$ cat config.mk
export PLATFORM = ihp-sg13g2
export DESIGN_NAME = uart_tx
export DESIGN_NICKNAME = d
export VERILOG_FILES = /design/src/rtl/uart_tx.sv
export SDC_FILE = /design/constraint.sdc
export NUM_CORES = 1
export LEC_CHECK = 0
export CORE_AREA = 17 17 115 190
export CTS_BUF_LIST = sg13g2_buf_2
export CTS_CLUSTER_DIAMETER = 60
export DETAILED_ROUTE_END_ITERATION = 7
export DIE_AREA = 0 0 132 207
export DONT_BUFFER_PORTS = 1
export HOLD_SLACK_MARGIN = 0.15
export PLACE_DENSITY = 0.56
export SLEW_MARGIN = 10
export SYNTH_ARGS = -nofsm -noshare
export SYNTH_HDL_FRONTEND = slang
export SYNTH_SLANG_ARGS = --single-unit
$ cat constraint.sdc
create_clock -name i_clk -period 1.8 [get_ports i_clk]
set_input_delay 0.09 -clock i_clk [delete_from_list [all_inputs] [get_ports i_clk]]
set_output_delay 0.09 -clock i_clk [all_outputs]
set_load 0.1 [all_outputs]
$ cat src/rtl/uart_tx.sv
// 8N1 UART transmitter with a small byte FIFO in front of the frame state machine.
// Serial line and done pulse are registered, so they lag the state by one cycle.
module uart_tx #(
  parameter int CLOCK_FREQUENCY = 25000000,
  parameter int BAUD_RATE       = 115200,
  parameter int FIFO_DEPTH      = 4
) (
  input  logic       i_clk,
  input  logic       i_rst,
  input  logic       i_tx_valid,
  input  logic [7:0] i_tx_byte,
  output logic       o_tx_ready,
  output logic       o_tx_serial,
  output logic       o_tx_busy,
  output logic       o_tx_done
);

  localparam int BIT_CLKS = CLOCK_FREQUENCY / BAUD_RATE;
  localparam int CW       = (BIT_CLKS > 1) ? $clog2(BIT_CLKS) : 1;
  localparam logic [CW-1:0] BIT_LOAD = CW'(BIT_CLKS - 1);
  localparam int AW       = $clog2(FIFO_DEPTH);

  typedef enum logic [1:0] {IDLE, START, DATA, STOP} state_t;

  state_t          state, state_nxt;
  logic [7:0]      fifo_mem [FIFO_DEPTH];
  logic [AW-1:0]   wr_ptr, rd_ptr;
  logic [AW:0]     fifo_cnt;
  logic            fifo_empty, fifo_full, wr_en, rd_en;
  logic [CW-1:0]   bit_cnt;
  logic [2:0]      bit_idx;
  logic [7:0]      shift;
  logic            bit_end, line_d, done_d;

  assign fifo_empty = (fifo_cnt == '0);
  assign fifo_full  = (fifo_cnt == (AW+1)'(FIFO_DEPTH));
  assign o_tx_ready = !fifo_full;
  // A full FIFO refuses writes even when a pop frees a slot on the same edge.
  assign wr_en      = i_tx_valid && !fifo_full;
  assign bit_end    = (bit_cnt == '0);
  assign rd_en      = !fifo_empty && ((state == IDLE) || (state == STOP && bit_end));
  assign o_tx_busy  = (state != IDLE) || !fifo_empty;

  always_ff @(posedge i_clk) begin
    if (wr_en) fifo_mem[wr_ptr] <= i_tx_byte;
  end

  always_ff @(posedge i_clk) begin
    if (i_rst) begin
      wr_ptr   <= '0;
      rd_ptr   <= '0;
      fifo_cnt <= '0;
    end else begin
      if (wr_en) wr_ptr <= wr_ptr + 1'b1;
      if (rd_en) rd_ptr <= rd_ptr + 1'b1;
      case ({wr_en, rd_en})
        2'b10:   fifo_cnt <= fifo_cnt + 1'b1;
        2'b01:   fifo_cnt <= fifo_cnt - 1'b1;
        default: ;
      endcase
    end
  end

  always_ff @(posedge i_clk) begin
    if (i_rst) begin
      state       <= IDLE;
      o_tx_serial <= 1'b1;
      o_tx_done   <= 1'b0;
    end else begin
      state       <= state_nxt;
      o_tx_serial <= line_d;
      o_tx_done   <= done_d;
    end
  end

  always_ff @(posedge i_clk) begin
    if (i_rst) begin
      bit_cnt <= '0;
      bit_idx <= '0;
      shift   <= '0;
    end else if (rd_en) begin
      shift   <= fifo_mem[rd_ptr];
      bit_cnt <= BIT_LOAD;
    end else if (state != IDLE) begin
      if (bit_end) begin
        bit_cnt <= BIT_LOAD;
        if (state == DATA) begin
          shift   <= {1'b0, shift[7:1]};
          bit_idx <= bit_idx + 1'b1;
        end else begin
          bit_idx <= '0;
        end
      end else begin
        bit_cnt <= bit_cnt - 1'b1;
      end
    end
  end

  always_comb begin
    state_nxt = state;
    case (state)
      IDLE:    if (!fifo_empty) state_nxt = START;
      START:   if (bit_end) state_nxt = DATA;
      DATA:    if (bit_end && bit_idx == 3'd7) state_nxt = STOP;
      STOP:    if (bit_end) state_nxt = fifo_empty ? IDLE : START;
      default: state_nxt = IDLE;
    endcase
  end

  always_comb begin
    line_d = 1'b1;
    done_d = 1'b0;
    case (state)
      START:   line_d = 1'b0;
      DATA:    line_d = shift[0];
      STOP:    done_d = bit_end;
      default: ;
    endcase
  end

endmodule

# Word-level counts from Yosys, hierarchy flattened

Memories as Yosys holds them, arrays and structs flattened. A register that Yosys moved wholly into a read port is not among the register bits.
Cells that the tools add are included.

Add/subtract/negate cells: 6
Equal/unequal tests: 11
Mux-type cells: 20
Bitwise gates (word level): 2
Reductions and logical operators: 21

Operator list:

| cell                                              | count |
|---|---|
| two-way mux 8 bit                                 | 7 |
| two-way mux 2 bit                                 | 6 |
| nonzero test 2 bit                                | 5 |
| zero test 8 bit                                   | 1 |
| one-hot mux 2 bit (4 select lines)                | 1 |
| subtractor 8 x 1 -> 8 bit (second input constant) | 1 |
| adder 3 x 1 -> 3 bit (second input constant)      | 2 |
| == test 2 bit (second input constant)             | 3 |
| == test 3 bit (second input constant)             | 2 |
| inequality test 2 bit (second input constant)     | 3 |
| one-hot mux 3 bit (2 select lines)                | 1 |
| AND reduction 3 bit                               | 2 |
| adder 2 x 1 -> 2 bit (second input constant)      | 2 |
| == test 2 x 1 -> 1 bit (second input constant)    | 2 |
| logical AND 1 bit                                 | 4 |
| AND reduction 4 bit                               | 1 |
| OR reduction 2 bit                                | 2 |
| zero test 3 bit                                   | 1 |
| two-way mux 1 bit                                 | 3 |
| two-way mux 3 bit                                 | 1 |
| subtractor 3 x 1 -> 3 bit (second input constant) | 1 |
| zero test 1 bit                                   | 2 |
| zero test 2 bit                                   | 1 |
| logical OR 1 bit                                  | 2 |
| 3 further kinds                                   | 4 |

Flip-flop bits (word level): 30
Memory bits (writable): 32
Input bits: 11
Logic and storage cells: 71
Memories: 1

Memory list:

| memory   | words | bits a word | read ports | clocked after memory_dff | wr ports | line | source |
|---|---|---|---|---|---|---|---|
| fifo_mem | 4     | 8           | 1          | 1                        | 1        | 26   | `logic [7:0] fifo_mem [FIFO_DEPTH];` |

# Longest topological paths before layout

Gate-level depths: netlist of run 1.

Depth in word-level cells: 6
Mapped depth: 8

# Worst setup path before layout of run 1

Ideal clock, no wire load.

Path type: register to register
Start point: register fifo_cnt[0]
End point: register bit_cnt[3]
Setup time: 0.127 ns
Arrival time: 1.332 ns
Required time: 1.673 ns
Path slack: 0.342 ns
Cell stages (with the launch flop): 7
Path buffers: 1
Period minus slack after synthesis: 1.458 ns
Cell sequence: dfrbpq_1 -> buf_2 -> nor3_1 -> nand2_1 -> o21ai_1 -> a21oi_1 -> a21oi_1

Cells in the longest elaborated chain, start to end: 4
Elaborated cells between the ends (all ways): 5
Those cells by class: mux: 1; reduce/logical: 4

Ends and longest elaborated chain:

| item                                                           | line | source |
|---|---|---|
| start: declaration                                             | 28   | `logic [AW:0] fifo_cnt;` |
| start signal: assignment                                       | 57   | `2'b10: fifo_cnt <= fifo_cnt + 1'b1;` |
| start signal: assignment                                       | 58   | `2'b01: fifo_cnt <= fifo_cnt - 1'b1;` |
| zero test 3 bit *                                              | 35   | `assign fifo_empty = (fifo_cnt == '0);` |
| zero test 1 bit *                                              | -    |  |
| logical AND 1 bit *                                            | 41   | `assign rd_en = !fifo_empty && ((state == IDLE) \|\| (state == STOP && bit_end));` |
| two-way mux 8 bit / nonzero test 2 bit (equally long branches) | -    |  |
| end signal: assignment                                         | 94   | `bit_cnt <= bit_cnt - 1'b1;` |
| end: declaration                                               | 30   | `logic [CW-1:0] bit_cnt;` |

Mark *: on every way between the ends. The rest lies on a longest branch, timed or not.
A chain may end at the register's enable or synchronous reset.

# Worst setup path in the final report of run 1

Start point: register fifo_cnt[0]
End point: output o_tx_busy

Cells in the longest elaborated chain, start to end: 3

Ends and longest elaborated chain:

| item             | line | source |
|---|---|---|
| zero test 3 bit  | 35   |  |
| zero test 1 bit  | -    |  |
| logical OR 1 bit | 42   | `assign o_tx_busy = (state != IDLE) \|\| !fifo_empty;` |
| end: declaration | 14   | `output logic o_tx_busy,` |

No other way between the ends.

==> results of run 1 <==
==> layer usage <==
metal | GRT usage [%] | up-vias | wire length [um]
Metal3 | 6.42 | 34 | 3190
Metal1 | - | 1151 | -
Metal4 | 0.0521 | 0 | 128
Metal2 | 13.3 | 925 | 5310
Metal5 | 0 | - | 0
==> cells by family (layout without fill, tap and decap cells) <==
kind of cell,count (synthesis),in the layout,synth area share [%]
DFF,64,64,55.2
buffers and inverters,20,49,3.00
AOI/OAI and AO/OA,36,36,6.10
muxes,47,47,17.8
xor gates and xnor gates,6,6,1.53
and+or+nand+nor,100,100,16.3
other,1,64,0.128
==> final cells by class <==
| cell class | count | area (um2) | area share, % |
|---|---|---|---|
| Multi-Input combinational cell | 189 | 2370 | 36.8 |
| Inverter | 5 | 27.2 | 0.423 |
| Timing Repair Buffer | 27 | 287 | 4.45 |
| Sequential cell | 64 | 3140 | 48.7 |
| Tie cell | 64 | 464 | 7.22 |
| Clock buffer | 17 | 154 | 2.40 |
==> sequential cells by signal, indices dropped and copies added (netlist names), 2 cells and up, named ones only <==
| register | flops |
|---|---|
| fifo_mem | 32 |
| bit_cnt | 8 |
| shift | 8 |
| bit_idx | 3 |
| fifo_cnt | 3 |
| rd_ptr | 2 |
| state | 2 |
| wr_ptr | 2 |
==> stage by stage <==
step,power (mW),hold WS [ns]
global route,4.67,0.242
CTS,4.44,0.298
global placement,3.91,0.160
finish,4.41,0.263
detailed placement,3.92,0.161
floorplan,3.70,0.219
==> power groups by stage <==
| stage | sequential [mW] | clock (mW) | combinational, mW |
|---|---|---|---|
| after global placement | 2.73 | 0 | 1.18 |
| after floorplan | 2.63 | 0 | 1.07 |
| after CTS | 2.70 | 0.516 | 1.22 |
| final | 2.70 | 0.496 | 1.22 |
| after detailed placement | 2.74 | 0 | 1.18 |
| after global routing | 2.74 | 0.577 | 1.35 |
==> worst max-delay path: stages, from the launching register on <==
cell      delay [ns]
dfrbpq_1        0.18
buf_1           0.13
nor3_1          0.26
nand2_1         0.24
buf_1           0.34
==> cell usage in the layout (no fill, tap or decap) <==
master,count
xor2_1,2
dfrbpq_1,64
nand2_1,16
buf_2,17
nor4_1,2
nor2b_1,10
tiehi,64
a21oi_1,17
nand2b_1,6
inv_1,5
and4_1,1
mux2_1,39
nor2_2,2
buf_1,17
and2_1,1
nor3_1,12
o21ai_1,14
nand4_1,5
a22oi_1,1
a21o_1,2
a21oi_2,1
mux4_1,8
dlygate4sd3_1,10
a221oi_1,1
or3_1,1
or2_1,2
nor4_2,3
or4_1,1
nand3_1,4
nor2_1,27
xnor2_1,4
nand3b_1,7
==> worst max-delay path by stage <==
stage                             to  slack, ns
final                      o_tx_busy       0.23
after global routing        shift[5]       0.01
after CTS                  o_tx_busy       0.18
after detailed placement    shift[5]       0.27
after global placement      shift[5]       0.27
after floorplan           bit_cnt[3]       0.34
==> repair_timing <==
action	4_1_cts	5_1_grt
resized for setup	0	0
hold buffers	10	0
hold endpoints to repair	64	0
==> metrics list, run 1 <==
* Kind of critical path: flop to output pin
* Run status: finished, violations left
* Count of nets left with antenna violations after detail routing: 0
- Summed over all instances, the cell type with the most area after synthesis is dfrbpq_1.
- At the later pin of the worst-skew pair, clock insertion delay measures roughly 0.33 ns.
- The final max-slew violation count was 0.
- Largest net degree at the start of global routing: 32
- The initial utilization of the core area, before any placement, comes to 34.3%.
- Clock period minus final worst setup slack: 1.57 ns
- Setup Fix Bufs, Post-CTS: 0
* Root buffer selected by CTS: buf_2
- Worst r2r path cells: 6
- Across the VDD grid, the largest voltage drop is 8.53 mV.
- Area grow syn2layout: 13.3%
- At the end of routability-driven placement, the weighted congestion stood at 0.457.
* Total iterations of the first detailed-routing run: 4
- Min-delay src: i_rst
- The path with the worst hold slack has its endpoint at rd_ptr[0].
* Switch Pwr: about 1.2 mW
- Placement Cell Area: 0.00609 mm2
- Max-slew headroom: 75.7%
- The filler cells instantiated in the layout total between 1000 and 1500.
* Crit end category: output pin
* Worst reg2reg startpoint: bit_cnt[0]
- In this run the tool buffered the top-level ports with 0 buffer cells.
- Number of max-capacitance violations reported: 0
- In this run the mean area of a mapped cell was around 21 um2.
- The final layout contains routed wiring with a total length of between 8000 and 9000 um.
- Setup violation total in the final timing report: 0
* Path type of the worst min-delay path: input port to flop
- First-pass GRT wire length: 14000 um
* Net count of the finished layout: between 300 and 400
- Once layout is complete, the cells apart from fillers number between 300 and 400.
* Final worst-path cycle share: 87.5%
- Dividing the detail-routed wire length by the instance count gives between 20 and 25 um.
- Summing all non-filler instances in the final layout gives an area of roughly 0.0064 mm2.
- The cell count after synthesis came out at 274.
* Max-fanout violation count: 1
* R2R Setup Slk: 0.23 ns
- Antenna violations before repair: 0
- All-Layer GR Usage: 4.70%
* Most repeated cell in the gate-level netlist after synthesis: dfrbpq_1
- Startpoint types: flop
- Net Sw Frac: 27.0%
- Clock sink count: 64
* Combinational power share: 27.6%
- No sink is reached through more buffers than the 2 on the longest clock path.
* N_taps: 0
* Top cell type's share of synthesized area: 55.2%
- Clock-pin slew was measured on the worst setup and hold paths at 0.06 ns.
- The final-report hold violation count came to 0.
- Detailed placement finished with a half-perimeter wire length of 6180 um.
* Worst setup path startpoint: fifo_cnt[0]
* Top cells by instance count after synthesis: dfrbpq_1, mux2_1, nor2_1
- Row count: 45
* Data required time of the worst path: 1.71 ns
- Share of layout cells above drive strength 1: 6.28%
- The analysis attributes to cell leakage a power of ~660 nW.
- Setup ws final: 0.226 ns
- Total placed cells including tap cells: 335
* Endpoint of the worst-slack reg-to-reg timing path: shift[5]
- #FFs+latches synth: 64
- The clock tree synthesis step divided the H-tree into 4 levels.
* Sequential power share: between 60 and 70%
* ANT cells: 0
- For this run, the share of the core covered by cells in the final layout is 38.8%.
- The region available for standard cell placement spans between 0.015 and 0.02 mm2.
* Area enclosed by the die boundary: 0.0273 mm2
- For the pin with the worst max-slew slack, the measured transition is between 0.6 and 0.7 ns.
* Unrepaired setup endpoints after global routing: false
* Total internal power: between 3 and 4 mW
* Predominant post-synthesis flop cell: dfrbpq_1
- Die Span X: ~130 um
- TritonCTS Buffers: 17
- The final reports fail on fanout limit.
- After detailed routing, the number of vias per cell comes to 5.77.
* Total standard cell area after synthesis: between 0.005 and 0.006 mm2
- Critical path fanouts, max: 8
- PwrDens: ~700 mW/mm2
- Remaining global-route overflow: 0
- In this run, the number of DRC markers left after iteration 0 of detailed routing was 132.
- Remaining routing DRC violations: 0
* Setup tns final: 0 ns
- 15 I/O pins were placed.
- Signal arrival time at the worst endpoint: 1.48 ns
- Max Freq: 635 MHz
- Final setup skew: approximately 0.0067 ns
- The clock network burns 11.2% of the power.
- Number of global-route vias before repair: 2181
* Via count: 2110
- Die boundary height: approximately 210 um
- Clock tree from TritonCTS: built
- Worst-case setup slack after placement: 0.275 ns
- Sequential fraction of the synthesis area: 55.2%
* Biggest area contributors in the synthesized netlist: dfrbpq_1, mux2_1, mux4_1, nor2_1, a21oi_1
- For this run, the number of Yosys warnings is 1.
- The number of different library cells used by synthesis comes to 32.
* Depth of the worst hold-timing path: 2
No activity file was read; power rests on OpenSTA's default activity.
==> inputs of run 2 (changes only) <==
==> constraint.sdc (replaced) <==
create_clock -name i_clk -period 1.9 [get_ports i_clk]
set_input_delay 0.095 -clock i_clk [delete_from_list [all_inputs] [get_ports i_clk]]
set_output_delay 0.095 -clock i_clk [all_outputs]
set_load 0.1 [all_outputs]
==> metrics list, run 2 (synthesis gave the netlist of run 1 again) <==
* Slowest cell delay on critical path: 0.38 ns
- The routed design has slightly below 9000 um of wire.
- The die is 207 um tall.
- Static timing analysis puts the maximum clock frequency at between 500 and 600 MHz.
- Data required time of the worst path: 1.80 ns
* Max-fanout violation count: 1
- In the global route stage, overall resource usage came out at 4.77%.
* Max-slew headroom: about 76%
* Setup violation total in the final timing report: 0
* Largest register FFs: 32
* Io pins: 15
- The die covers approximately 0.027 mm2.
- Initial standard-cell utilization of the core: between 30% and 40%
* Remaining global-route overflow: 0
- The flow inserted 0 tap cells.
* Number of global-route vias before repair: 2227
* Post-DP HPWL: around 6300 um
* Placeable core region: 0.0166 mm2
* Critical path, cell by cell: buf_1 -> nor3_1 -> nand2_1 -> buf_1
* First-pass GRT wire length: about 14000 um
- Number of input and output port buffers inserted: 0
- In this run the worst path has a maximum fanout of 8.
- Total iterations of the first detailed-routing run: 4
- Root buffer selected by CTS: buf_2
- Core utilization of the finished layout: 38.8%
* Setup ws final: 0.179 ns
- The number of clock buffers added by TritonCTS is 17.
* ANT cells: 0
- Setup Fix Bufs, Post-CTS: 0
* Final setup skew: between 0.006 and 0.007 ns
- After the last flow step, the layout net total stands at 378.
- Number of buffer and inverter stages on the critical path: 2
- Leakage: 656 nW
* Number of max-capacitance violations reported: 0
* Max Transition Viols Final: 0
- Routability cong.: between 0.4 and 0.5
- Transition time at the pin with the least slew margin: 0.606 ns
* Number of filler instances in the final layout: 1042
* Count of hold buffers inserted by post-cts repair: 10
- With fillers left out, the area of the finished cells amounts to between 0.006 and 0.007 mm2.
- STA classifies the critical path startpoint as a flop.
- Failing checks: fanout limit
* Via count: 2146
- Remaining routing DRC violations: 0
* Clock tree from TritonCTS: built
- Largest net degree at the start of global routing: 32
- In this run the worst hold path is classified as flop to flop.
* CTS H-Tree Depth: 4
- Library cell contributing the largest single delay on the critical path: nor3_1
- Worst Hold Slack: 0.318 ns
* Share of layout cells above drive strength 1: 6.58%
* Cell with the most instances on the worst path: buf_1
* Kind of critical path: flop to output pin
* Row count: 45
- Largest registers: fifo_mem (32), bit_cnt (8), shift (8)
* Largest register by flop count: fifo_mem
- Count of nets left with antenna violations after detail routing: 0
- After clock tree synthesis, the clock-pin slew on the worst setup and hold paths is 0.05 ns.
- Buffer depth of the longest clock path: 2
* Insertion delay of the later-clocked pin in the worst-skew pair: 0.32 ns
- Dividing the final minimum period by the clock period gives 90.6%.
* Initial DRC count: 91
- Clock period minus final worst setup slack: 1.72 ns
* Run status: finished, violations left
* Antenna violations before repair: 0
- Unrepaired setup endpoints after global routing: false
- PwrDens: 649 mW/mm2
- Crit end category: output pin
- Worst supply voltage drop on vdd: 2.64 mV
- Top delay family on crit path: simple AND/OR/NAND/NOR gates
- After clock tree synthesis, the repair step resized 0 gates.
- Count of endpoints failing hold in the final timing report: 0
- WL/cell: 23.8 um
- Worst-case setup slack after placement: 0.336 ns
* Commonest cells after routing, fill and taps aside: dfrbpq_1, tiehi, mux2_1
- The die is 132 um wide.
* Signal arrival time at the worst endpoint: 1.63 ns
- Clock sink count: 64
* Area grow syn2layout: 13.2%
- Using the TritonRoute via totals, the vias-per-cell ratio works out to 5.88.
- Setup tns final: 0 ns
* Placement Cell Area: 0.00608 mm2
[run 2: worst reg2reg max path, stage by stage, from the launching register on]
cell	delay, ns
dfrbpq_1	0.24
nor4_2	0.25
nand4_1	0.35
a21oi_2	0.20
buf_1	0.19
nor3_1	0.09
nor4_2	0.12
[run 2: cell type report]
cell class,count,area [um2],share of cell area (%)
Timing Repair Buffer,26,281,4.37
Inverter,5,27.2,0.423
Sequential cell,64,3140,48.7
Multi-Input combinational cell,189,2370,36.8
Tie cell,64,464,7.22
Clock buffer,17,154,2.40
[run 2: worst paths after layout]
path | from | end | slack (ns) | depth (start not counted)
max | fifo_cnt[0] | o_tx_busy | 0.18 | 4
min | shift[7] | shift[7] | 0.32 | 2
max reg2reg | bit_cnt[0] | shift[5] | 0.32 | 6
min reg2reg | shift[7] | shift[7] | 0.32 | 2
[run 2: per-stage QoR]
step,power [mW],cells
2_1_floorplan,3.51,337
3_3_place_gp,3.69,333
3_5_place_dp,3.72,333
4_1_cts,4.20,360
5_1_grt,4.42,365
6_report,4.17,365
[run 2: layer usage]
| layer | wire (um) | global-route usage [%] | up-vias |
|---|---|---|---|
| Metal1 | - | - | 1147 |
| Metal2 | 5300 | 13.8 | 968 |
| Metal3 | 3250 | 6.23 | 31 |
| Metal4 | 142 | 0.0868 | 0 |
| Metal5 | 0 | 0 | - |
[run 2: where the power goes]
| part | internal [mW] | total [mW] | switching (mW) |
|---|---|---|---|
| combinational | 0.538 | 1.15 | 0.615 |
| sequential | 2.34 | 2.55 | 0.217 |
| clock | 0.173 | 0.465 | 0.291 |
| total | 3.05 | 4.17 | 1.12 |
